<file path="src/rtl/keypad_scanner.sv">
// 4x4 matrix keypad scanner: one column driven low at a time, rows debounced,
// each accepted press presented as a 4-bit code under a valid/ack handshake.
module keypad_scanner #(
  parameter int unsigned SCAN_CYCLES     = 6000,
  parameter int unsigned DEBOUNCE_CYCLES = 60000
) (
  input  logic       clk,
  input  logic       reset,
  input  logic [3:0] rows,
  output logic [3:0] cols,
  output logic [3:0] key,
  output logic       key_valid,
  input  logic       key_ack,
  output logic       overrun
);

  localparam int unsigned MAX_CYCLES = (SCAN_CYCLES > DEBOUNCE_CYCLES) ? SCAN_CYCLES
                                                                       : DEBOUNCE_CYCLES;
  localparam int unsigned CNT_W = $clog2(MAX_CYCLES);

  localparam logic [CNT_W-1:0] SCAN_LAST = CNT_W'(SCAN_CYCLES - 1);
  localparam logic [CNT_W-1:0] DEB_LAST  = CNT_W'(DEBOUNCE_CYCLES - 1);

  localparam logic [1:0] ST_SCAN     = 2'd0;
  localparam logic [1:0] ST_DEBOUNCE = 2'd1;
  localparam logic [1:0] ST_HELD     = 2'd2;
  localparam logic [1:0] ST_RELEASE  = 2'd3;

  // Row synchronizer; only rows_s_q is visible to the FSM.
  logic [3:0]       sync1_q;
  logic [3:0]       rows_s_q;

  logic [1:0]       state_q,     state_d;
  logic [1:0]       col_idx_q,   col_idx_d;
  logic [1:0]       row_idx_q,   row_idx_d;
  logic [CNT_W-1:0] cnt_q,       cnt_d;
  logic [3:0]       cols_q,      cols_d;
  logic [3:0]       key_q,       key_d;
  logic             key_valid_q, key_valid_d;
  logic             overrun_q,   overrun_d;

  logic             accept;
  logic             row_low;

  // Lowest-index low row wins when several keys in one column are down.
  function automatic logic [1:0] first_low(input logic [3:0] r);
    logic [1:0] idx;
    casez (r)
      4'b???0: idx = 2'd0;
      4'b??01: idx = 2'd1;
      4'b?011: idx = 2'd2;
      default: idx = 2'd3;
    endcase
    return idx;
  endfunction

  assign row_low = ~rows_s_q[row_idx_q];

  // NOTE: every signal written in an always_comb gets a default first, so no
  // path leaves it unassigned and no latch is inferred.
  always_comb begin
    state_d   = state_q;
    col_idx_d = col_idx_q;
    row_idx_d = row_idx_q;
    cnt_d     = cnt_q;
    accept    = 1'b0;

    case (state_q)
      ST_SCAN: begin
        if (cnt_q == SCAN_LAST) begin
          cnt_d = '0;
          if (rows_s_q != 4'b1111) begin
            row_idx_d = first_low(rows_s_q);
            state_d   = ST_DEBOUNCE;
          end else begin
            col_idx_d = col_idx_q + 2'd1;
          end
        end else begin
          cnt_d = cnt_q + 1'b1;
        end
      end

      ST_DEBOUNCE: begin
        if (!row_low) begin
          state_d   = ST_SCAN;
          col_idx_d = col_idx_q + 2'd1;
          cnt_d     = '0;
        end else if (cnt_q == DEB_LAST) begin
          state_d = ST_HELD;
          cnt_d   = '0;
          accept  = 1'b1;
        end else begin
          cnt_d = cnt_q + 1'b1;
        end
      end

      ST_HELD: begin
        cnt_d = '0;
        if (!row_low) begin
          state_d = ST_RELEASE;
        end
      end

      ST_RELEASE: begin
        // A low row here is bounce or a re-press of the same key: no new code.
        if (row_low) begin
          state_d = ST_HELD;
          cnt_d   = '0;
        end else if (cnt_q == DEB_LAST) begin
          state_d   = ST_SCAN;
          col_idx_d = col_idx_q + 2'd1;
          cnt_d     = '0;
        end else begin
          cnt_d = cnt_q + 1'b1;
        end
      end

      default: begin
        state_d = ST_SCAN;
        cnt_d   = '0;
      end
    endcase
  end

  assign cols_d = ~(4'b0001 << col_idx_d);

  // Handshake: an acceptance always wins over a same-cycle ack; overrun is
  // only flagged when an unacknowledged code is overwritten.
  always_comb begin
    key_d       = key_q;
    key_valid_d = key_valid_q;
    overrun_d   = overrun_q;
    if (accept) begin
      key_d       = {row_idx_q, col_idx_q};
      key_valid_d = 1'b1;
      if (key_valid_q && !key_ack) begin
        overrun_d = 1'b1;
      end
    end else if (key_ack) begin
      key_valid_d = 1'b0;
      overrun_d   = 1'b0;
    end
  end

  // NOTE: sequential state uses non-blocking assignments so every flop samples
  // the values from before the edge, independent of statement order.
  always_ff @(posedge clk) begin
    if (!reset) begin
      sync1_q     <= 4'b1111;
      rows_s_q    <= 4'b1111;
      state_q     <= ST_SCAN;
      col_idx_q   <= 2'd0;
      row_idx_q   <= 2'd0;
      cnt_q       <= '0;
      cols_q      <= 4'b1110;
      key_q       <= 4'h0;
      key_valid_q <= 1'b0;
      overrun_q   <= 1'b0;
    end else begin
      sync1_q     <= rows;
      rows_s_q    <= sync1_q;
      state_q     <= state_d;
      col_idx_q   <= col_idx_d;
      row_idx_q   <= row_idx_d;
      cnt_q       <= cnt_d;
      cols_q      <= cols_d;
      key_q       <= key_d;
      key_valid_q <= key_valid_d;
      overrun_q   <= overrun_d;
    end
  end

  assign cols      = cols_q;
  assign key       = key_q;
  assign key_valid = key_valid_q;
  assign overrun   = overrun_q;

endmodule
</file>
<file path="config.mk">
export PLATFORM = ihp-sg13g2
export DESIGN_NAME = keypad_scanner
export DESIGN_NICKNAME = d
export VERILOG_FILES = /design/src/rtl/keypad_scanner.sv
export SDC_FILE = /design/constraint.sdc
export NUM_CORES = 1
export LEC_CHECK = 0
export ABC_AREA = 1
export BUFFER_PORTS_ARGS = -buffer_cell sg13g2_buf_2
export CAP_MARGIN = 5
export CORE_MARGIN = 20
export CORE_UTILIZATION = 60
export DETAILED_ROUTE_END_ITERATION = 7
export GPL_ROUTABILITY_DRIVEN = 0
export PLACE_DENSITY = 0.83
export REMOVE_ABC_BUFFERS = 1
export SYNTH_ARGS = -nofsm -noshare
export SYNTH_HDL_FRONTEND = slang
export SYNTH_SLANG_ARGS = --single-unit
export TNS_END_PERCENT = 30
</file>
<file path="constraint.sdc">
create_clock -name clk -period 3.93 [get_ports clk]
set_clock_uncertainty 0.05 [all_clocks]
set_input_delay 0 -clock clk [delete_from_list [all_inputs] [get_ports clk]]
set_output_delay 0 -clock clk [all_outputs]
set_load 0.02 [all_outputs]
</file>
==> flow_summary.yaml, run 1 <==
power:
  clockPowerShare: 0.226
  p_leak_nw: 97.6
  p_int_mw: 0.637
  combPwrFrac: 0.030
  power_switching_mw: 0.0969
  p_sw_frac: 0.132
  powerDensity_nw_per_um2: 183
  ir_drop_uv: 3890
  p_seq_frac: 0.744
  finalPower_mw: 0.734
critical_path:
  reg2reg_depth: 8
  worstSetupEndpointType: "flip-flop"
  crit_fanout: 6
  arrival_ns: 1.67
  critical_path_class: "reg -> reg"
  cp-start-kind: "flip-flop"
  worstPathRequired_ns: 3.97
  cp-startpoint: "cnt_q[0]"
  r2r_start: "cnt_q[0]"
  regToRegSetupSlack_ns: 2.29
  critical_path.most_common_cell: "nor3_2"
  crit_buf_inv: 0
  path_cells: "nand2_2, nor3_2, nand3_1, nor3_2, nand3_1, nor3_2, a21oi_1, nor3_1"
  max_stage_delay_ns: 0.20
  r2r_end: "cnt_q[14]"
  cpLargestDelayFamily: "simple AND/OR/NAND/NOR gates"
  crit_slowest_cell: "dfrbpq_1"
die:
  taps: 0
  die-area_um2: 13200
  io_pins: 17
  rows: 19
  fp.coreArea_um2: 5340
  chipWidth_um: 115
  initial_core_util: 0.628
  die_h_um: 115
finish:
  utilization: 0.750
  design_area_um2: 4010
  seqCellArea_um2: 1960
  layoutNonFillerInstCount: 279
  area_delta_synth_final_pct: 19.6
  multi_input_area_um2: 1180
  antenna-diode-count: 0
  drive_above_1_share: 0.104
  fin_nets: 288
  nFillCells: 257
sta:
  slew-limit-headroom: 0.878
  rsz0062_at_grt: "false"
  hold_viol: 0
  setup_tns_ns: 0
  final.period_utilization: 0.417
  worst_pin_slew_ns: 0.306
  finalSetupViolations: 0
  hold_slack_ns: 0.218
  fin_ws_ns: 2.29
  max_freq_ghz: 0.611
  min_period_ns: 1.64
  maxSlewViolCount: 0
  drv_fanout: 0
global_route:
  grt_max_degree: 9
  grt_overflow: 0
  antenna_found_initial: 0
  gr-usage-all-layers: 0.0579
  grt_pass1_vias: 1456
  grt_pass1_wl_um: 8300
clock_network:
  cts_root_buf: "buf_4"
  cts-htree-levels: 3
  clock-sinks: 40
  postCtsSetupRepairBufs: 0
  cts_resized: 0
  numCtsBuffers: 9
  cts.clk_slew.worst_paths_ns: 0.04
  cts_tree: "done"
  clock_latency_ns: 0.22
  clockBufferDepth: 2
route:
  num_vias: 1470
  wl_per_cell_um: 17.3
  drtIter0Drc: 97
  route.detailed.drc: 0
  viasPerCell: 5.27
  ant_nets: 0
  routed_wl_um: 4840
  drtPass1Iterations: 4
logic_synthesis:
  syn_area_um2: 3350
  netlist_top_cells_count: "40 x dfrbpq_1, 33 x inv_1, 27 x nand2_1"
  yosysWarnings: 1
  synthTopCellsByArea: "dfrbpq_1 58%, nand2_1 5.8%, inv_1 5.4%, nor2_1 4.8%, a21oi_1 4.6%"
  yosysMostFrequentCell: "dfrbpq_1"
  synth_cell_types: 21
  ys_seq_area_frac: 0.584
  synth_top_area_frac: 0.584
  synth.avg_cell_area_um2: 16.0
  syn_inst: 209
  synth_ff_type: "dfrbpq_1"
  ys_seq_elements: 40
  synth.largest_area_cell: "dfrbpq_1"
placement:
  place_inst: 264
  place_area_um2: 3780
  io_buffer_count: 16
  post-place-ws_ns: 2.31
  dpl.hpwl_um: 3740
run_status:
  outcome: "finished, final reports clean"
hold_path:
  holdPathEnd: "rows_s_q[1]"
  worstHoldStart: "sync1_q[1]"
  holdPathStages: 1
  hold_path.class: "reg -> reg"
flow_run:
  maxCapViolCount: 0
per-layer routing:
metal	GRT usage	vias to the layer above	share of wire	wire (µm)
Metal5	0	-	0	0
Metal4	0	0	0.050	242
Metal3	0.0832	43	0.40	1940
Metal2	0.158	615	0.55	2660
Metal1	-	812	-	-
worst register-to-register path: stages (launching register included):
cell,delay (ns)
dfrbpq_1,0.20
nand2_2,0.07
nor3_2,0.18
nand3_1,0.20
nor3_2,0.19
nand3_1,0.20
nor3_2,0.20
a21oi_1,0.13
nor3_1,0.09
cells in the final DEF (no fill, tap or decap), types with 5 or more instances in the layout:
cell type	count
tiehi	40
nand2b_1	11
a21oi_1	17
buf_2	16
buf_4	9
nor3_1	14
dfrbpq_1	40
o21ai_1	9
nor2_1	22
nand3_1	10
inv_1	33
nand2_1	27
xnor2_1	5
dlygate4sd3_1	6
timing repair:
item	in CTS	in global routing
hold buffers	6	0
endpoints found under the setup margin	0	0
endpoints found under the hold margin	9	0
area by class of cell:
cell class | instances | area share
repair buffers | 25 | 0.0661
clock buffers | 9 | 0.0326
inverters | 33 | 0.0448
multi-input cells | 132 | 0.295
tie cells | 40 | 0.0724
flip-flops and latches | 40 | 0.489
power by group through the flow:
| stage | clock (mW) | combinational, mW | sequential (mW) |
|---|---|---|---|
| detailed placement | 0 | 0.0177 | 0.552 |
| global placement | 0 | 0.0171 | 0.552 |
| CTS | 0.172 | 0.0213 | 0.546 |
| floorplan | 0 | 0.0116 | 0.551 |
| finish | 0.166 | 0.0220 | 0.546 |
| global route | 0.187 | 0.0251 | 0.545 |
cell families (layout without fill, tap and decap cells):
logic type / after synthesis / after routing / share of synthesized area
xor+xnor: 5 / 5 / 0.0216
compound gates: 28 / 28 / 0.0785
flops: 40 / 40 / 0.584
simple gates: 99 / 99 / 0.253
other cells: 1 / 40 / 0.00216
buf+inv: 36 / 67 / 0.0601
sequential cells by signal (all words and copies together) (netlist names):
signal     cells
cols           4
row_idx_q      2
key            4
state_q        2
cnt_q         16
col_idx_q      2
key_valid      1
rows_s_q       4
sync1_q        4
overrun        1
how the worst max path moves through the flow:
stage / endpoint / cells past startpoint / slack (ns)
after detailed placement: cnt_q[14] / 8 / 2.31
after global routing: cnt_q[14] / 8 / 2.11
after floorplan: cnt_q[15] / 9 / 2.55
after global placement: cnt_q[15] / 9 / 2.41
final: cnt_q[14] / 8 / 2.29
after CTS: cnt_q[14] / 8 / 2.29
Power figures use the tool's default switching activity.
==> inputs of run 2 (changes only) <==
- ABC_AREA: 1 -> 0
- CORE_UTILIZATION: 60 -> 59
- PLACE_DENSITY: 0.83 -> 0.81
- clock period: 3.93 -> 1.6 ns (I/O delays scaled with it)
==> run 2 against run 1 <==
First-iteration DRC count shrank 38%. Maximum frequency grew 15%. Worst setup slack lost 2.1 ns. Clock power grew 140%. Critical path depth shrank 3. Area after synthesis grew 8.5%. Via count grew 5.7%.
==> flow_summary.yaml, run 2 <==
die:
  die_h_um: 119
  die-area_um2: 14100
  taps: 0
  rows: 20
  chipWidth_um: 119
  initial_core_util: 0.615
  io_pins: 17
  fp.coreArea_um2: 5910
finish:
  area_delta_synth_final_pct: 17.8
  seqCellArea_um2: 1960
  utilization: 0.725
  antenna-diode-count: 0
  drive_above_1_share: 0.0925
  largest_reg_flops: 16
  top_register: "cnt_q"
  multi_input_area_um2: 1590
  fin_nets: 290
  design_area_um2: 4290
  nFillCells: 291
  mostFrequentLayoutCells: "40 x dfrbpq_1, 40 x tiehi, 26 x nor2_1, 20 x nand2b_1, 17 x nand2_1"
  layoutNonFillerInstCount: 281
critical_path:
  r2r_start: "cnt_q[9]"
  path_cells: "nand3_1, nor4_1, and4_1, nor4_1, a221oi_1"
  max_stage_delay_ns: 0.33
  worstPathRequired_ns: 1.63
  cp-startpoint: "cnt_q[9]"
  critical_path.most_common_cell: "nor4_1"
  cp-start-kind: "flip-flop"
  worstSetupEndpointType: "flip-flop"
  crit_slowest_cell: "nor4_1"
  crit_buf_inv: 0
  cpLargestDelayFamily: "simple AND/OR/NAND/NOR gates"
  critical_path_class: "reg -> reg"
  arrival_ns: 1.46
  crit_fanout: 6
placement:
  dpl.hpwl_um: 4110
  io_buffer_count: 16
  place_area_um2: 4080
  post-place-ws_ns: 0.223
  place_inst: 267
clock_network:
  clock_latency_ns: 0.22
  clockBufferDepth: 2
  ctsHoldBuffers: 5
  cts.clk_slew.worst_paths_ns: 0.04
  clock-sinks: 40
  cts_tree: "done"
  cts_root_buf: "buf_4"
  postCtsSetupRepairBufs: 0
  numCtsBuffers: 9
  cts-htree-levels: 3
  cts_resized: 0
global_route:
  grt_pass1_wl_um: 8980
  top_usage_layer: "Metal2"
  grt_max_degree: 9
  use_metal2: 0.160
  gr-usage-all-layers: 0.0574
  use_metal4: 0.00137
  antenna_found_initial: 0
  grt_overflow: 0
  grt_pass1_vias: 1555
  metal3_usage: 0.0790
sta:
  finalSetupViolations: 0
  rsz0062_at_grt: "false"
  hold_slack_ns: 0.0225
  maxSlewViolCount: 0
  fin_ws_ns: 0.179
  setup_tns_ns: 0
  max_freq_ghz: 0.704
  drv_fanout: 0
  min_period_ns: 1.42
  worst_pin_slew_ns: 0.350
  hold_viol: 0
  final.period_utilization: 0.888
  slew-limit-headroom: 0.860
logic_synthesis:
  synth.avg_cell_area_um2: 17.2
  syn_area_um2: 3640
  syn_inst: 211
  synth_ff_type: "dfrbpq_1"
  ys_seq_area_frac: 0.538
  synth_top_area_frac: 0.538
  synthTopCellsByArea: "dfrbpq_1 54%, nor2_1 5.2%, nand2b_1 5.0%, nand2_1 3.4%, xnor2_1 3.2%"
  netlist_top_cells_count: "40 x dfrbpq_1, 26 x nor2_1, 20 x nand2b_1"
  synth.largest_area_cell: "dfrbpq_1"
  synth_cell_types: 28
  yosysMostFrequentCell: "dfrbpq_1"
  ys_seq_elements: 40
  yosysWarnings: 1
power:
  power_switching_mw: 0.272
  combPwrFrac: 0.055
  p_leak_nw: 118
  p_sw_frac: 0.143
  ir_drop_uv: 4310
  powerDensity_nw_per_um2: 442
  clockPowerShare: 0.214
  finalPower_mw: 1.90
  p_int_mw: 1.62
  p_seq_frac: 0.731
hold_path:
  worstHoldStart: "reset"
  hold_path.class: "in -> reg"
flow_run:
  maxCapViolCount: 0
run_status:
  outcome: "finished, final reports clean"
route:
  route.detailed.drc: 0
  viasPerCell: 5.53
  wl_per_cell_um: 19.1
  drtIter0Drc: 60
  num_vias: 1554
  routed_wl_um: 5380
  ant_nets: 0
  drtPass1Iterations: 4
run 2: cell types whose count changed after synthesis, moves of 5 or more:
cell / before / now
a21oi_1: 17 / 11
and2_1: 1 / 6
nand2_1: 27 / 17
xor2_1: 0 / 8
nor3_1: 14 / 4
o21ai_1: 9 / 2
nand2b_1: 11 / 20
inv_1: 33 / 7
nand4_1: 4 / 9
run 2: power by group through the flow:
stage | clock network [mW] | logic [mW] | registers (mW)
after floorplan | 0 | 0.0607 | 1.40
after global placement | 0 | 0.0922 | 1.40
after detailed placement | 0 | 0.0952 | 1.40
after CTS | 0.423 | 0.103 | 1.39
after global routing | 0.455 | 0.115 | 1.39
final | 0.406 | 0.103 | 1.39
run 2: cell families (layout without fill, tap and decap cells):
family,count (synthesis),count (layout),synth area share
AND/OR/NAND/NOR,119,119,0.298
flip-flops,40,40,0.538
AO/OA/AOI/OAI,18,18,0.0503
XOR/XNOR,16,16,0.0638
buffers and inverters,13,44,0.0224
multiplexers,4,4,0.0254
other,1,40,0.00199
run 2: final cells by class:
| cell class | count | area share |
|---|---|---|
| timing repair buffer | 28 | 0.0647 |
| multi-input combinational | 157 | 0.371 |
| sequential | 40 | 0.457 |
| inverter | 7 | 0.00889 |
| clock buffer | 9 | 0.0305 |
| tie | 40 | 0.0677 |
run 2: worst min-delay path: cells and delay by family:
family | cells | cell delay [ns]
buffers and inverters | 1 | 0.10
and+or+nand+nor | 2 | 0.16
run 2: worst paths after layout:
path	endpoint	slack (ns)	depth (start not counted)
setup / recovery	cols[0]	0.18	5
hold / removal	cnt_q[0]	0.02	3
setup reg to reg	cols[0]	0.18	5
hold reg to reg	rows_s_q[2]	0.22	1
run 2: routing by layer:
layer / up-vias / routed length [µm]
Metal1: 861 / -
Metal5: - / 19
Metal3: 44 / 2170
Metal4: 4 / 156
Metal2: 645 / 3030
==> inputs of run 3 (changes only) <==
- RECOVER_POWER: not set -> 100
==> run 3 against run 2 <==
Cell area down 0.42%. Worst setup slack better by 0.00061 ns. Clock power about the same. Global-route usage unchanged. Wire length up 0.28%. Final cell count unchanged. Combinational power about the same. First-iteration DRC count up 5.0%. Sequential cell count unchanged. Critical path depth unchanged. Count of clock-buffer cells in the layout unchanged. Maximum frequency about the same. Critical path type unchanged. Largest power group unchanged. Highest routed layer unchanged.
==> flow_summary.yaml, run 3 (synthesis results as in run 2) <==
run_status:
  outcome: "finished, final reports clean"
clock_network:
  postCtsSetupRepairBufs: 0
  cts.clk_slew.worst_paths_ns: 0.04
  cts_root_buf: "buf_4"
  ctsHoldBuffers: 5
  clock-sinks: 40
  numCtsBuffers: 9
  clock_latency_ns: 0.22
  cts_resized: 0
  cts-htree-levels: 3
  clockBufferDepth: 2
  cts_tree: "done"
die:
  fp.coreArea_um2: 5910
  io_pins: 17
  rows: 20
  die_h_um: 119
  chipWidth_um: 119
  taps: 0
  initial_core_util: 0.615
  die-area_um2: 14100
global_route:
  gr-usage-all-layers: 0.0574
  grt_overflow: 0
  grt_pass1_wl_um: 8980
  grt_pass1_vias: 1555
  antenna_found_initial: 0
  grt_max_degree: 9
route:
  wl_metal2_um: 3080
  routed_wl_um: 5390
  num_vias: 1541
  dr_wl_metal4_um: 125
  drtPass1Iterations: 4
  route.detailed.drc: 0
  viasPerCell: 5.48
  ant_nets: 0
  wl_per_cell_um: 19.2
  metal3WireLength_um: 2160
  drtIter0Drc: 63
critical_path:
  crit_slowest_cell: "nor4_1"
  cp-start-kind: "flip-flop"
  cp.depth: 5
  path_cells: "nand3_1, nor4_1, and4_1, nor4_1, a221oi_1"
  crit_buf_inv: 0
  max_stage_delay_ns: 0.33
  crit_fanout: 6
  r2r_end: "cols[0]"
  worstPathRequired_ns: 1.63
  critical_path_class: "reg -> reg"
  critical_path.most_common_cell: "nor4_1"
  cpLargestDelayFamily: "simple AND/OR/NAND/NOR gates"
  arrival_ns: 1.46
  cp-startpoint: "cnt_q[9]"
  reg2reg_depth: 5
  r2r_start: "cnt_q[9]"
  worstSetupEndpointType: "flip-flop"
  regToRegSetupSlack_ns: 0.18
  endpoint: "cols[0]"
power:
  p_int_mw: 1.62
  ir_drop_uv: 2620
  powerDensity_nw_per_um2: 443
  finalPower_mw: 1.89
  clockPowerShare: 0.214
  p_seq_frac: 0.732
  p_sw_frac: 0.143
  p_leak_nw: 117
  power_switching_mw: 0.271
  combPwrFrac: 0.054
sta:
  worst_pin_slew_ns: 0.350
  slew-limit-headroom: 0.860
  hold_slack_ns: 0.0230
  finalSetupViolations: 0
  rsz0062_at_grt: "false"
  final.period_utilization: 0.888
  drv_fanout: 0
  setup_tns_ns: 0
  max_freq_ghz: 0.704
  min_period_ns: 1.42
  maxSlewViolCount: 0
  hold_viol: 0
finish:
  fin_nets: 290
  drive_above_1_share: 0.0569
  mostFrequentLayoutCells: "40 x dfrbpq_1, 40 x tiehi, 26 x nor2_1, 20 x nand2b_1"
  antenna-diode-count: 0
  top_register: "cnt_q"
  design_area_um2: 4270
  layoutNonFillerInstCount: 281
  area_delta_synth_final_pct: 17.3
  largest_reg_flops: 16
  nFillCells: 297
placement:
  io_buffer_count: 16
  place_area_um2: 4080
  place_inst: 267
  dpl.hpwl_um: 4110
hold_path:
  hold_path.class: "in -> reg"
flow_run:
  maxCapViolCount: 0
[run 3: how the worst min path moves through the flow]
stage / start / end / cells past startpoint
floorplan: reset / rows_s_q[0] / 1
global placement: rows[2] / sync1_q[2] / 2
detailed placement: rows[1] / sync1_q[1] / 2
CTS: reset / cnt_q[7] / 3
global route: reset / cnt_q[1] / 3
finish: reset / cnt_q[0] / 3
[run 3: area by class of cell]
type                    count  area (µm²)  area share
repair buffers             28         259      0.0608
clock buffers               9         131      0.0306
flip-flops and latches     40        1960       0.459
tie cells                  40         290      0.0680
inverters                   7        38.1     0.00892
multi-input cells         157        1590       0.373
[run 3: stage by stage]
step	utilization	setup slack, ns
5_1_grt	0.722	0.0780
4_1_cts	0.725	0.212
6_report	0.722	0.180
3_3_place_gp	0.689	0.268
3_5_place_dp	0.689	0.223
2_1_floorplan	-	0.319
[run 3: worst register-to-register path, stage delays in order (launching register included)]
cell and delay (ns):
dfrbpq_1 0.23, nand3_1 0.13, nor4_1 0.33, and4_1 0.32
nor4_1 0.08, a221oi_1 0.15
[run 3: routing by layer]
layer / GRT usage / up-vias / part of all wire
Metal1: - / 861 / -
Metal5: 0 / - / 0.0035
Metal4: 0.00137 / 4 / 0.023
Metal3: 0.0790 / 38 / 0.40
Metal2: 0.160 / 638 / 0.57
[run 3: power by group through the flow]
stage | registers [mW] | clock network (mW) | logic [mW]
detailed placement | 1.40 | 0 | 0.0952
floorplan | 1.40 | 0 | 0.0607
global route | 1.39 | 0.455 | 0.112
finish | 1.39 | 0.405 | 0.102
global placement | 1.40 | 0 | 0.0922
CTS | 1.39 | 0.423 | 0.103
